## src/rtl/sm_trace_monitor.sv

```systemverilog
// sm_trace_monitor: circular instruction trace capture with a streamed dump of
// the trace followed by a RAM snapshot, triggered by timeout or manual request.
module sm_trace_monitor #(
    parameter int unsigned TRACE_DEPTH = 16,
    parameter int unsigned NCYCLE      = 1000,
    parameter int unsigned RAM_WORDS   = 16,
    parameter int unsigned RAM_AW      = 5
) (
    input  logic              clk,
    input  logic              rst,
    input  logic              en,
    input  logic [31:0]       pc,
    input  logic [31:0]       instr,
    input  logic              dump_req,
    output logic [RAM_AW-1:0] ramAddr,
    input  logic [31:0]       ramData,
    output logic              out_valid,
    input  logic              out_ready,
    output logic              out_kind,
    output logic [7:0]        out_index,
    output logic [31:0]       out_aux,
    output logic [31:0]       out_data,
    output logic [31:0]       cycle_cnt,
    output logic              timeout,
    output logic              busy,
    output logic              done
);

    localparam int unsigned PW = (TRACE_DEPTH > 1) ? $clog2(TRACE_DEPTH) : 1;
    localparam int unsigned FW = $clog2(TRACE_DEPTH + 1);
    localparam int unsigned IW = 8;

    typedef enum logic [1:0] {
        RUN        = 2'd0,
        TRACE_DUMP = 2'd1,
        RAM_DUMP   = 2'd2,
        DONE       = 2'd3
    } state_e;

    typedef struct packed {
        logic [31:0] pc;
        logic [31:0] instr;
    } trace_entry_t;

    trace_entry_t mem [TRACE_DEPTH];

    state_e            state_q, state_d;
    logic [PW-1:0]     wr_ptr_q, wr_ptr_d;
    logic [PW-1:0]     rd_ptr_q, rd_ptr_d;
    logic [FW-1:0]     filled_q, filled_d;
    logic [IW-1:0]     idx_q, idx_d;
    logic [31:0]       cycle_cnt_q, cycle_cnt_d;
    logic              timeout_q, timeout_d;
    logic              busy_q, busy_d;
    logic              done_q, done_d;
    logic              out_valid_q, out_valid_d;
    logic              out_kind_q, out_kind_d;
    logic [IW-1:0]     out_index_q, out_index_d;
    logic [31:0]       out_aux_q, out_aux_d;
    logic [31:0]       out_data_q, out_data_d;
    logic [RAM_AW-1:0] ram_addr_q, ram_addr_d;

    logic              capture;
    logic              xfer;
    trace_entry_t      cap_entry;
    trace_entry_t      rd_entry;

    assign capture   = (state_q == RUN) && en;
    assign xfer      = out_valid_q && out_ready;
    assign cap_entry = '{pc: pc, instr: instr};

    // Trace storage: synchronous write, no reset (contents hidden while filled is 0)
    always_ff @(posedge clk) begin
        if (capture) begin
            mem[wr_ptr_q] <= cap_entry;
        end
    end

    // State and registered-output flops
    always_ff @(posedge clk or posedge rst) begin
        if (rst) begin
            state_q     <= RUN;
            wr_ptr_q    <= '0;
            rd_ptr_q    <= '0;
            filled_q    <= '0;
            idx_q       <= '0;
            cycle_cnt_q <= '0;
            timeout_q   <= 1'b0;
            busy_q      <= 1'b0;
            done_q      <= 1'b0;
            out_valid_q <= 1'b0;
            out_kind_q  <= 1'b0;
            out_index_q <= '0;
            out_aux_q   <= '0;
            out_data_q  <= '0;
            ram_addr_q  <= '0;
        end else begin
            state_q     <= state_d;
            wr_ptr_q    <= wr_ptr_d;
            rd_ptr_q    <= rd_ptr_d;
            filled_q    <= filled_d;
            idx_q       <= idx_d;
            cycle_cnt_q <= cycle_cnt_d;
            timeout_q   <= timeout_d;
            busy_q      <= busy_d;
            done_q      <= done_d;
            out_valid_q <= out_valid_d;
            out_kind_q  <= out_kind_d;
            out_index_q <= out_index_d;
            out_aux_q   <= out_aux_d;
            out_data_q  <= out_data_d;
            ram_addr_q  <= ram_addr_d;
        end
    end

    // Next-state: capture in RUN, then walk trace oldest-first, then RAM words
    always_comb begin
        state_d     = state_q;
        wr_ptr_d    = wr_ptr_q;
        rd_ptr_d    = rd_ptr_q;
        filled_d    = filled_q;
        idx_d       = idx_q;
        cycle_cnt_d = cycle_cnt_q;
        timeout_d   = timeout_q;

        unique case (state_q)
            RUN: begin
                if (en) begin
                    wr_ptr_d    = wr_ptr_q + PW'(1);
                    cycle_cnt_d = cycle_cnt_q + 32'd1;
                    if (filled_q != FW'(TRACE_DEPTH)) begin
                        filled_d = filled_q + FW'(1);
                    end
                end
                if (en && (cycle_cnt_q == 32'(NCYCLE - 1))) begin
                    timeout_d = 1'b1;
                    state_d   = TRACE_DUMP;
                end else if (dump_req) begin
                    state_d = TRACE_DUMP;
                end
                if (state_d == TRACE_DUMP) begin
                    // Full buffer truncates filled to 0 here, making rd == wr (oldest slot)
                    rd_ptr_d = wr_ptr_d - PW'(filled_d);
                    idx_d    = '0;
                end
            end
            TRACE_DUMP: begin
                if (filled_q == '0) begin
                    state_d = RAM_DUMP;
                    idx_d   = '0;
                end else if (xfer) begin
                    if ((9'(idx_q) + 9'd1) == 9'(filled_q)) begin
                        state_d = RAM_DUMP;
                        idx_d   = '0;
                    end else begin
                        idx_d    = idx_q + IW'(1);
                        rd_ptr_d = rd_ptr_q + PW'(1);
                    end
                end
            end
            RAM_DUMP: begin
                if (xfer) begin
                    if (9'(idx_q) == 9'(RAM_WORDS - 1)) begin
                        state_d = DONE;
                    end else begin
                        idx_d = idx_q + IW'(1);
                    end
                end
            end
            DONE: begin
                state_d = DONE;
            end
            default: begin
                state_d = RUN;
            end
        endcase
    end

    // Trace read with bypass: the oldest entry may be the one written this edge
    always_comb begin
        rd_entry = mem[rd_ptr_d];
        if (capture && (rd_ptr_d == wr_ptr_q)) begin
            rd_entry = cap_entry;
        end
    end

    // Registered outputs are decoded from the upcoming state so they align with it
    always_comb begin
        busy_d      = (state_d == TRACE_DUMP) || (state_d == RAM_DUMP);
        done_d      = (state_d == DONE);
        out_valid_d = ((state_d == TRACE_DUMP) && (filled_d != '0)) || (state_d == RAM_DUMP);
        out_kind_d  = (state_d == RAM_DUMP);
        out_index_d = '0;
        out_aux_d   = '0;
        out_data_d  = '0;
        ram_addr_d  = '0;
        if (state_d == TRACE_DUMP) begin
            out_index_d = idx_d;
            out_aux_d   = rd_entry.pc;
            out_data_d  = rd_entry.instr;
        end else if (state_d == RAM_DUMP) begin
            out_index_d = idx_d;
            ram_addr_d  = RAM_AW'(idx_d);
        end
    end

    assign ramAddr   = ram_addr_q;
    assign out_valid = out_valid_q;
    assign out_kind  = out_kind_q;
    assign out_index = out_index_q;
    assign out_aux   = out_aux_q;
    assign out_data  = (state_q == RAM_DUMP) ? ramData : out_data_q;
    assign cycle_cnt = cycle_cnt_q;
    assign timeout   = timeout_q;
    assign busy      = busy_q;
    assign done      = done_q;

endmodule

```

## config.mk

```make
export PLATFORM = ihp-sg13g2
export DESIGN_NAME = sm_trace_monitor
export DESIGN_NICKNAME = d
export VERILOG_FILES = /design/src/rtl/sm_trace_monitor.sv
export SDC_FILE = /design/constraint.sdc
export NUM_CORES = 2
export LEC_CHECK = 0
export ABC_AREA = 1
export BUFFER_PORTS_ARGS = -buffer_cell sg13g2_buf_2
export CELL_PAD_IN_SITES_DETAIL_PLACEMENT = 0
export CELL_PAD_IN_SITES_GLOBAL_PLACEMENT = 1
export CORE_UTILIZATION = 25
export CTS_BUF_LIST = sg13g2_buf_16
export CTS_CLUSTER_DIAMETER = 100
export DETAILED_ROUTE_END_ITERATION = 7
export GPL_TIMING_DRIVEN = 0
export PLACE_DENSITY = 0.54
export SLEW_MARGIN = 20
export SYNTH_ARGS = -nofsm -noshare
export SYNTH_HDL_FRONTEND = slang
export SYNTH_SLANG_ARGS = --single-unit
```

## constraint.sdc

```tcl
create_clock -name clk -period 3.2 [get_ports clk]
set_clock_uncertainty 0.05 [all_clocks]
set_input_delay 0.16 -clock clk [delete_from_list [all_inputs] [get_ports clk]]
set_output_delay 0.16 -clock clk [all_outputs]
set_load 0.02 [all_outputs]
```

# --- Yosys cells after proc, flatten, opt, wreduce, memory -nomap -nowiden ---
# Memories as Yosys holds them, arrays and structs flattened.
# Cells that the tools add are included.
# W data, S select, Z words.
totals:
  ff_bits: 137
  latch_bits: 0
  ram_bits: 1024
  rom_bits: 0
  in_bits: 101
  output_inout_bits: 114
  word_cells: 84
  memories: 1
op_classes:
  addsub: 7
  n_mul: 0
  div_mod_pow: 0
  n_lt_le_gt_ge: 0
  eq_ne: 12
  n_shift: 0
  mux: 37
  bitwise: 0
  reduce_logical: 12
mem_list:
  columns: ["name", "words", "word_bits", "rd", "rd_clocked_by_memory_dff", "write_ports", "line_no", "text"]
  rows:
  - ["mem", 16, 64, 1, 0, 1, "45", "trace_entry_t mem [TRACE_DEPTH];"]
op_table:
  columns: ["cell", "count"]
  rows:
  - ["$mux W32", 3]
  - ["$mux W64", 1]
  - ["$mux W8", 8]
  - ["$add A32 B1 Y32 const B", 1]
  - ["$eq A32 B10 Y1 const B", 1]
  - ["$mux W5", 6]
  - ["$mux W4", 6]
  - ["$pmux W8 S3", 1]
  - ["$mux W2", 8]
  - ["$add A8 B1 Y9 const B", 1]
  - ["$eq A9 B5 Y1", 1]
  - ["$add A4 B1 Y4 const B", 2]
  - ["$add A8 B1 Y8 const B", 1]
  - ["$eq A2 B2 Y1 const B", 4]
  - ["$eq A8 B4 Y1 const B", 1]
  - ["$pmux W2 S4", 1]
  - ["$pmux W4 S2", 1]
  - ["$eq A2 B1 Y1 const B", 3]
  - ["$add A5 B1 Y5 const B", 1]
  - ["$logic_and A1 B1 Y1", 5]
  - ["$logic_not A5 Y1", 1]
  - ["$ne A5 B5 Y1 const B", 1]
  - ["$reduce_bool A5 Y1", 1]
  - ["$eq A4 B4 Y1", 1]
  - ["other kinds (5)", 8]

# --- Logic depth before layout (Yosys ltp) ---
logic_depth:
  word_depth: 11
  depth_mapped: 26
  mapped_depth_nobuf: 20

# --- Worst setup path after synthesis ---
# OpenSTA, ideal clock, no wires.
synth_path:
  kind: "register to register"
  from: "register idx_q[1]"
  to: "register out_aux_q[0], in the netlist out_aux[0]"
  setup_time_ns: 0.118
  arrival_ns: 1.879
  required_time_ns: 3.032
  slack_ns: 1.153
  stages_incl_launch_ff: 22
  n_path_buf: 5
  synth_period_minus_slack_ns: 2.047
  path_cell_list: "dfrbpq_1 > buf_8 > nand2_2 > nor2b_2 > nand3_1 > nand3_1 > nand2_1 > nand3_1 > buf_8 > nand3_1 > nor2_2 > nand2_2 > o21ai_1 > nand3b_1 > nand2_2 > buf_8 > xnor2_1 > nor2_2 > buf_16 > buf_16 > a21oi_2 > nor2b_2"
synth_via:
  elab_chain_cells: 10
  word_cells_on_any_way: 19
  cone_classes: "add/sub (1); eq/ne (4); mux (12); reduce/logical (1); memory (1)"
synth_lines:
  columns: ["item", "line_no", "text"]
  rows:
  - ["from (decl)", "51", "logic [IW-1:0] idx_q, idx_d;"]
  - ["from (signal assigned)", "102", "idx_q <= idx_d;"]
  - ["branches (longest 9 deep; another with $mem_v2 Z16 W64)", null, null]
  - ["$mux W32 (*)", "197", "if (state_d == TRACE_DUMP) begin"]
  - ["named net out_aux_d[0]", "59", "logic [31:0] out_aux_q, out_aux_d;"]
  - ["to (signal assigned)", "110", "out_aux_q <= out_aux_d;"]
  - ["to (decl)", "59", null]
# Mark *: on every way through the listed nets, which the timed path passes.
# A chain may end at the register's enable or synchronous reset.

# --- Worst setup path in the final report ---
layout_path:
  from: "register idx_q[1]"
  to: "register out_aux_q[21], in the netlist out_aux[21]"
# The elaborated chain is that of the path after synthesis.

==> impl_results.md <==
* Total count of max-transition violations in the final report at 0
* Initial standard-cell utilization of the core at 0.2510
* Register area share after synthesis at 0.5227
* Clock Sinks at 1161
* DR DRC count at 0
* Cell accounting for the most synthesized area: sg13g2_dfrbpq_1
* Global-route usage over all layers at 0.09636
* Dominant synthesized flop cell: sg13g2_dfrbpq_1
* Number of setup violations in the final report at 0
* Placed wire-length estimate after detailed placement at 297500 microns
* Synthesized area per cell at 16.10 sq um
* Data required time of the critical path at 3.47 ns
* Sum of overflow across all layers after global routing at 0
* FILL cells at 29030
* Via count of the first global-routing pass at 52940
* Hold violation total from the final report at 0
* Biggest area contributors in the synthesized netlist: sg13g2_dfrbpq_1 (52%), sg13g2_nand3_1 (8.8%), sg13g2_o21ai_1 (8.7%), sg13g2_nand2_1 (7.8%), sg13g2_nand3b_1 (3.8%)
* Port Buffers at 213
* Category of the worst setup path capture point: register
* CTS H-tree depth at 5
* Routability-driven placement congestion ratio at 0.4596
* Amount of wire on Metal4 after detailed routing at 10670 microns
* Post-DR vias/cell at 5.886
* Well tap count at 0
* Detailed-route wire length at 369000 microns
* Antenna violations before repair at 21
* Netlist Area Pre-Place at 0.1088 sq mm
* Share of the synthesized area in the top cell type at 0.5227
* Synth Register Bits at 1161
* Hold path depth at 3
* Final period util at 0.9385
* Clock-pin slew reported for the worst setup and hold paths after clock tree synthesis at 0.03 ns
* First-pass GRT wire length at 499600 microns
* Flop-to-flop setup slack at 0.20 ns
* Synth-to-layout area growth at 22.54%
* Source-to-sink clock delay at the later pin of the worst-skew pair at 0.46 ns
* Largest net degree at the start of global routing at 17
* Max-capacitance violation count at 0
* Number of nets in the layout at 8931
* Distinct cell type count of the synthesized netlist at 35
* Gate count of the mapped netlist at 6760
* First-pass iteration count of the detailed router at 7
* Number of top-level design ports at 215
* Synth warnings at 1
* Worst hold-check slack at 0.1550 ns
* Die X at 694.7 microns
* Site row count at 174
* Startpoint of the worst hold path: instr[25]
* Max-fanout violation count at 8
* Number of vias after detailed routing at 52210
* Setup crit start kind: register
* Amount of wire on Metal3 after detailed routing at 177400 microns
* FF-to-FF End: out_aux[21]
* CTS buffer count at 196
* Path type of the worst min-delay path: input pin to register
* Chip height at 694.7 microns
* Slew margin rel. at 0.7325
* Startpoint of the lowest-slack register-to-register path: idx_q[1]
* Status: finished, violations left
* Worst Path Arrival at 3.28 ns
* Post-route minimum period at 3.003 ns
* Wire length per cell after detailed routing at 41.61 microns
* Highest fanout seen on the critical path at 8
* Placeable core region at 0.4335 sq mm
* Die area at 0.4827 sq mm
* DRC marker count from the first detailed-route iteration at 2950
* Highest metal layer with signal wires: Metal5
* Failing checks: fanout limit
* Fraction of final layout cells with drive strength greater than 1 at 0.1238
* R2r worst-path depth at 24
* TritonCTS clock tree: built
* Metal2 layer wirelength in the final routing at 180300 microns
* Measured slew at the worst slew-check pin at 0.6708 ns
* Final ANT Viol Nets at 0
* CTS Root Buffer Type: sg13g2_buf_16
* Hold worst-path end: mem[12][25]
* Maximum buffer depth of the clock tree at 4
* Fmax at 333.0 MHz
* Critical path class: register to register
what timing repair did:
item / 4_1_cts / 5_1_grt
gates resized for setup: 39 / 40
setup endpoints to repair: 80 / 117
setup buffers: 4 / 4
hold buffers: 63 / 0
endpoints found under the hold margin: 442 / 0
pin swaps: 5 / 7
cell usage after synthesis (all sizes together), types with 32 or more instances:
library cell and number:
o21ai 1048, inv 390, nor2 121, nor2b 132
buf 639, nand3 1050, mux2 32, xnor2 40
dfrbpq 1161, nand2b 452, nand3b 326, nand2 1238
a21oi 85
flip-flops by register name (all words and copies together) (netlist names):
signal      cells
rd_ptr_q        4
out_data_q     32
cycle_cnt      32
idx_q           8
out_valid       1
out_index       8
done            1
out_aux        32
busy            1
state_q         2
wr_ptr_q        4
mem          1024
out_kind        1
filled_q        5
timeout         1
ramAddr         5
per-stage QoR:
step	setup TNS, ns	instances	setup slack, ns	instance area (sq um)	utilization
2_1_floorplan	0	7783	0.4430	116200	-
3_3_place_gp	-182.27	7996	-1.736	118200	0.2726
3_5_place_dp	-43.35	8566	-0.8690	122300	0.2822
4_1_cts	0	8847	0.00009681	133100	0.3070
5_1_grt	-0.01399	8848	-0.007248	133200	0.3073
6_report	0	8869	0.1966	133300	0.3076
how the worst max path moves through the flow:
stage / from / end / slack (ns)
after detailed placement: cycle_cnt[17] / out_data_q[28] / -0.87
after global placement: rst / out_aux[4] / -1.74
after floorplan: rst / busy / 0.44
final: idx_q[1] / out_aux[21] / 0.20
after global routing: idx_q[0] / out_aux[21] / -0.007
after CTS: state_q[1] / mem[15][55] / 0.0001
routing by layer:
metal | up-vias | track usage
Metal2 | 24610 | 0.2169
Metal1 | 26430 | -
Metal5 | - | 0.0001395
Metal3 | 1148 | 0.1699
Metal4 | 25 | 0.001629
worst max-delay path: stages, from the launching register on:
cell and delay, ns:
sg13g2_dfrbpq_1 0.18, sg13g2_buf_8 0.08, sg13g2_nand2_2 0.06, sg13g2_nor2b_2 0.09, sg13g2_nand3_1 0.17, sg13g2_nand3_1 0.08
sg13g2_nand2_1 0.06, sg13g2_nand3_1 0.06, sg13g2_buf_8 0.09, sg13g2_nand3_1 0.11, sg13g2_nor2_2 0.08, sg13g2_nand2_2 0.07
sg13g2_nand3_1 0.05, sg13g2_buf_4 0.13, sg13g2_buf_8 0.10, sg13g2_buf_4 0.10, sg13g2_buf_2 0.23, sg13g2_buf_8 0.15
sg13g2_buf_1 0.23, sg13g2_nand3b_1 0.24, sg13g2_nand3_1 0.09, sg13g2_nand3_1 0.09, sg13g2_nand3_1 0.08, sg13g2_nor2b_2 0.15
sg13g2_nor2b_2 0.06
layout by cell type, fill, tap and decap left out:
master	n
sg13g2_a21o_1	2
sg13g2_a21oi_1	24
sg13g2_a21oi_2	61
sg13g2_a22oi_1	6
sg13g2_and2_1	2
sg13g2_and3_1	2
sg13g2_antennanp	21
sg13g2_buf_1	879
sg13g2_buf_16	237
sg13g2_buf_2	345
sg13g2_buf_4	98
sg13g2_buf_8	76
sg13g2_dfrbpq_1	1161
sg13g2_dlygate4sd3_1	63
sg13g2_inv_1	390
sg13g2_inv_2	4
sg13g2_inv_4	2
sg13g2_mux2_1	32
sg13g2_nand2_1	1166
sg13g2_nand2_2	72
sg13g2_nand2b_1	390
sg13g2_nand2b_2	62
sg13g2_nand3_1	1050
sg13g2_nand3b_1	326
sg13g2_nand4_1	5
sg13g2_nor2_1	114
sg13g2_nor2_2	7
sg13g2_nor2b_1	7
sg13g2_nor2b_2	125
sg13g2_nor3_1	6
sg13g2_nor3_2	4
sg13g2_nor4_1	6
sg13g2_nor4_2	2
sg13g2_o21ai_1	1048
sg13g2_tiehi	1024
sg13g2_xnor2_1	40
sg13g2_xor2_1	10
area by class of cell:
class / instances / area [sq um] / share of cell area
Timing Repair Buffer: 853 / 7374 / 0.05530
Multi-Input combinational cell: 4569 / 42240 / 0.3168
Buffer: 635 / 7604 / 0.05703
Antenna cell: 21 / 114.3 / 0.0008573
Inverter: 390 / 2134 / 0.01600
Clock buffer: 210 / 9526 / 0.07144
Clock inverter: 6 / 39.92 / 0.0002994
Tie cell: 1024 / 7432 / 0.05574
Sequential cell: 1161 / 56880 / 0.4266
cells by family (layout without fill, tap and decap cells):
logic type | after synthesis | in the layout | share of synthesized area
simple gates | 3346 | 3346 | 0.2776
flops | 1161 | 1161 | 0.5227
compound gates | 1141 | 1141 | 0.09834
buf+inv | 1029 | 2094 | 0.08933
xor+xnor | 50 | 50 | 0.006670
mux | 32 | 32 | 0.005336
other cells | 1 | 1045 | 0.00006670
Power is left out: the tool's default activity adds up to more than one toggle a clock period on the data nets, which glitch-free logic cannot reach.
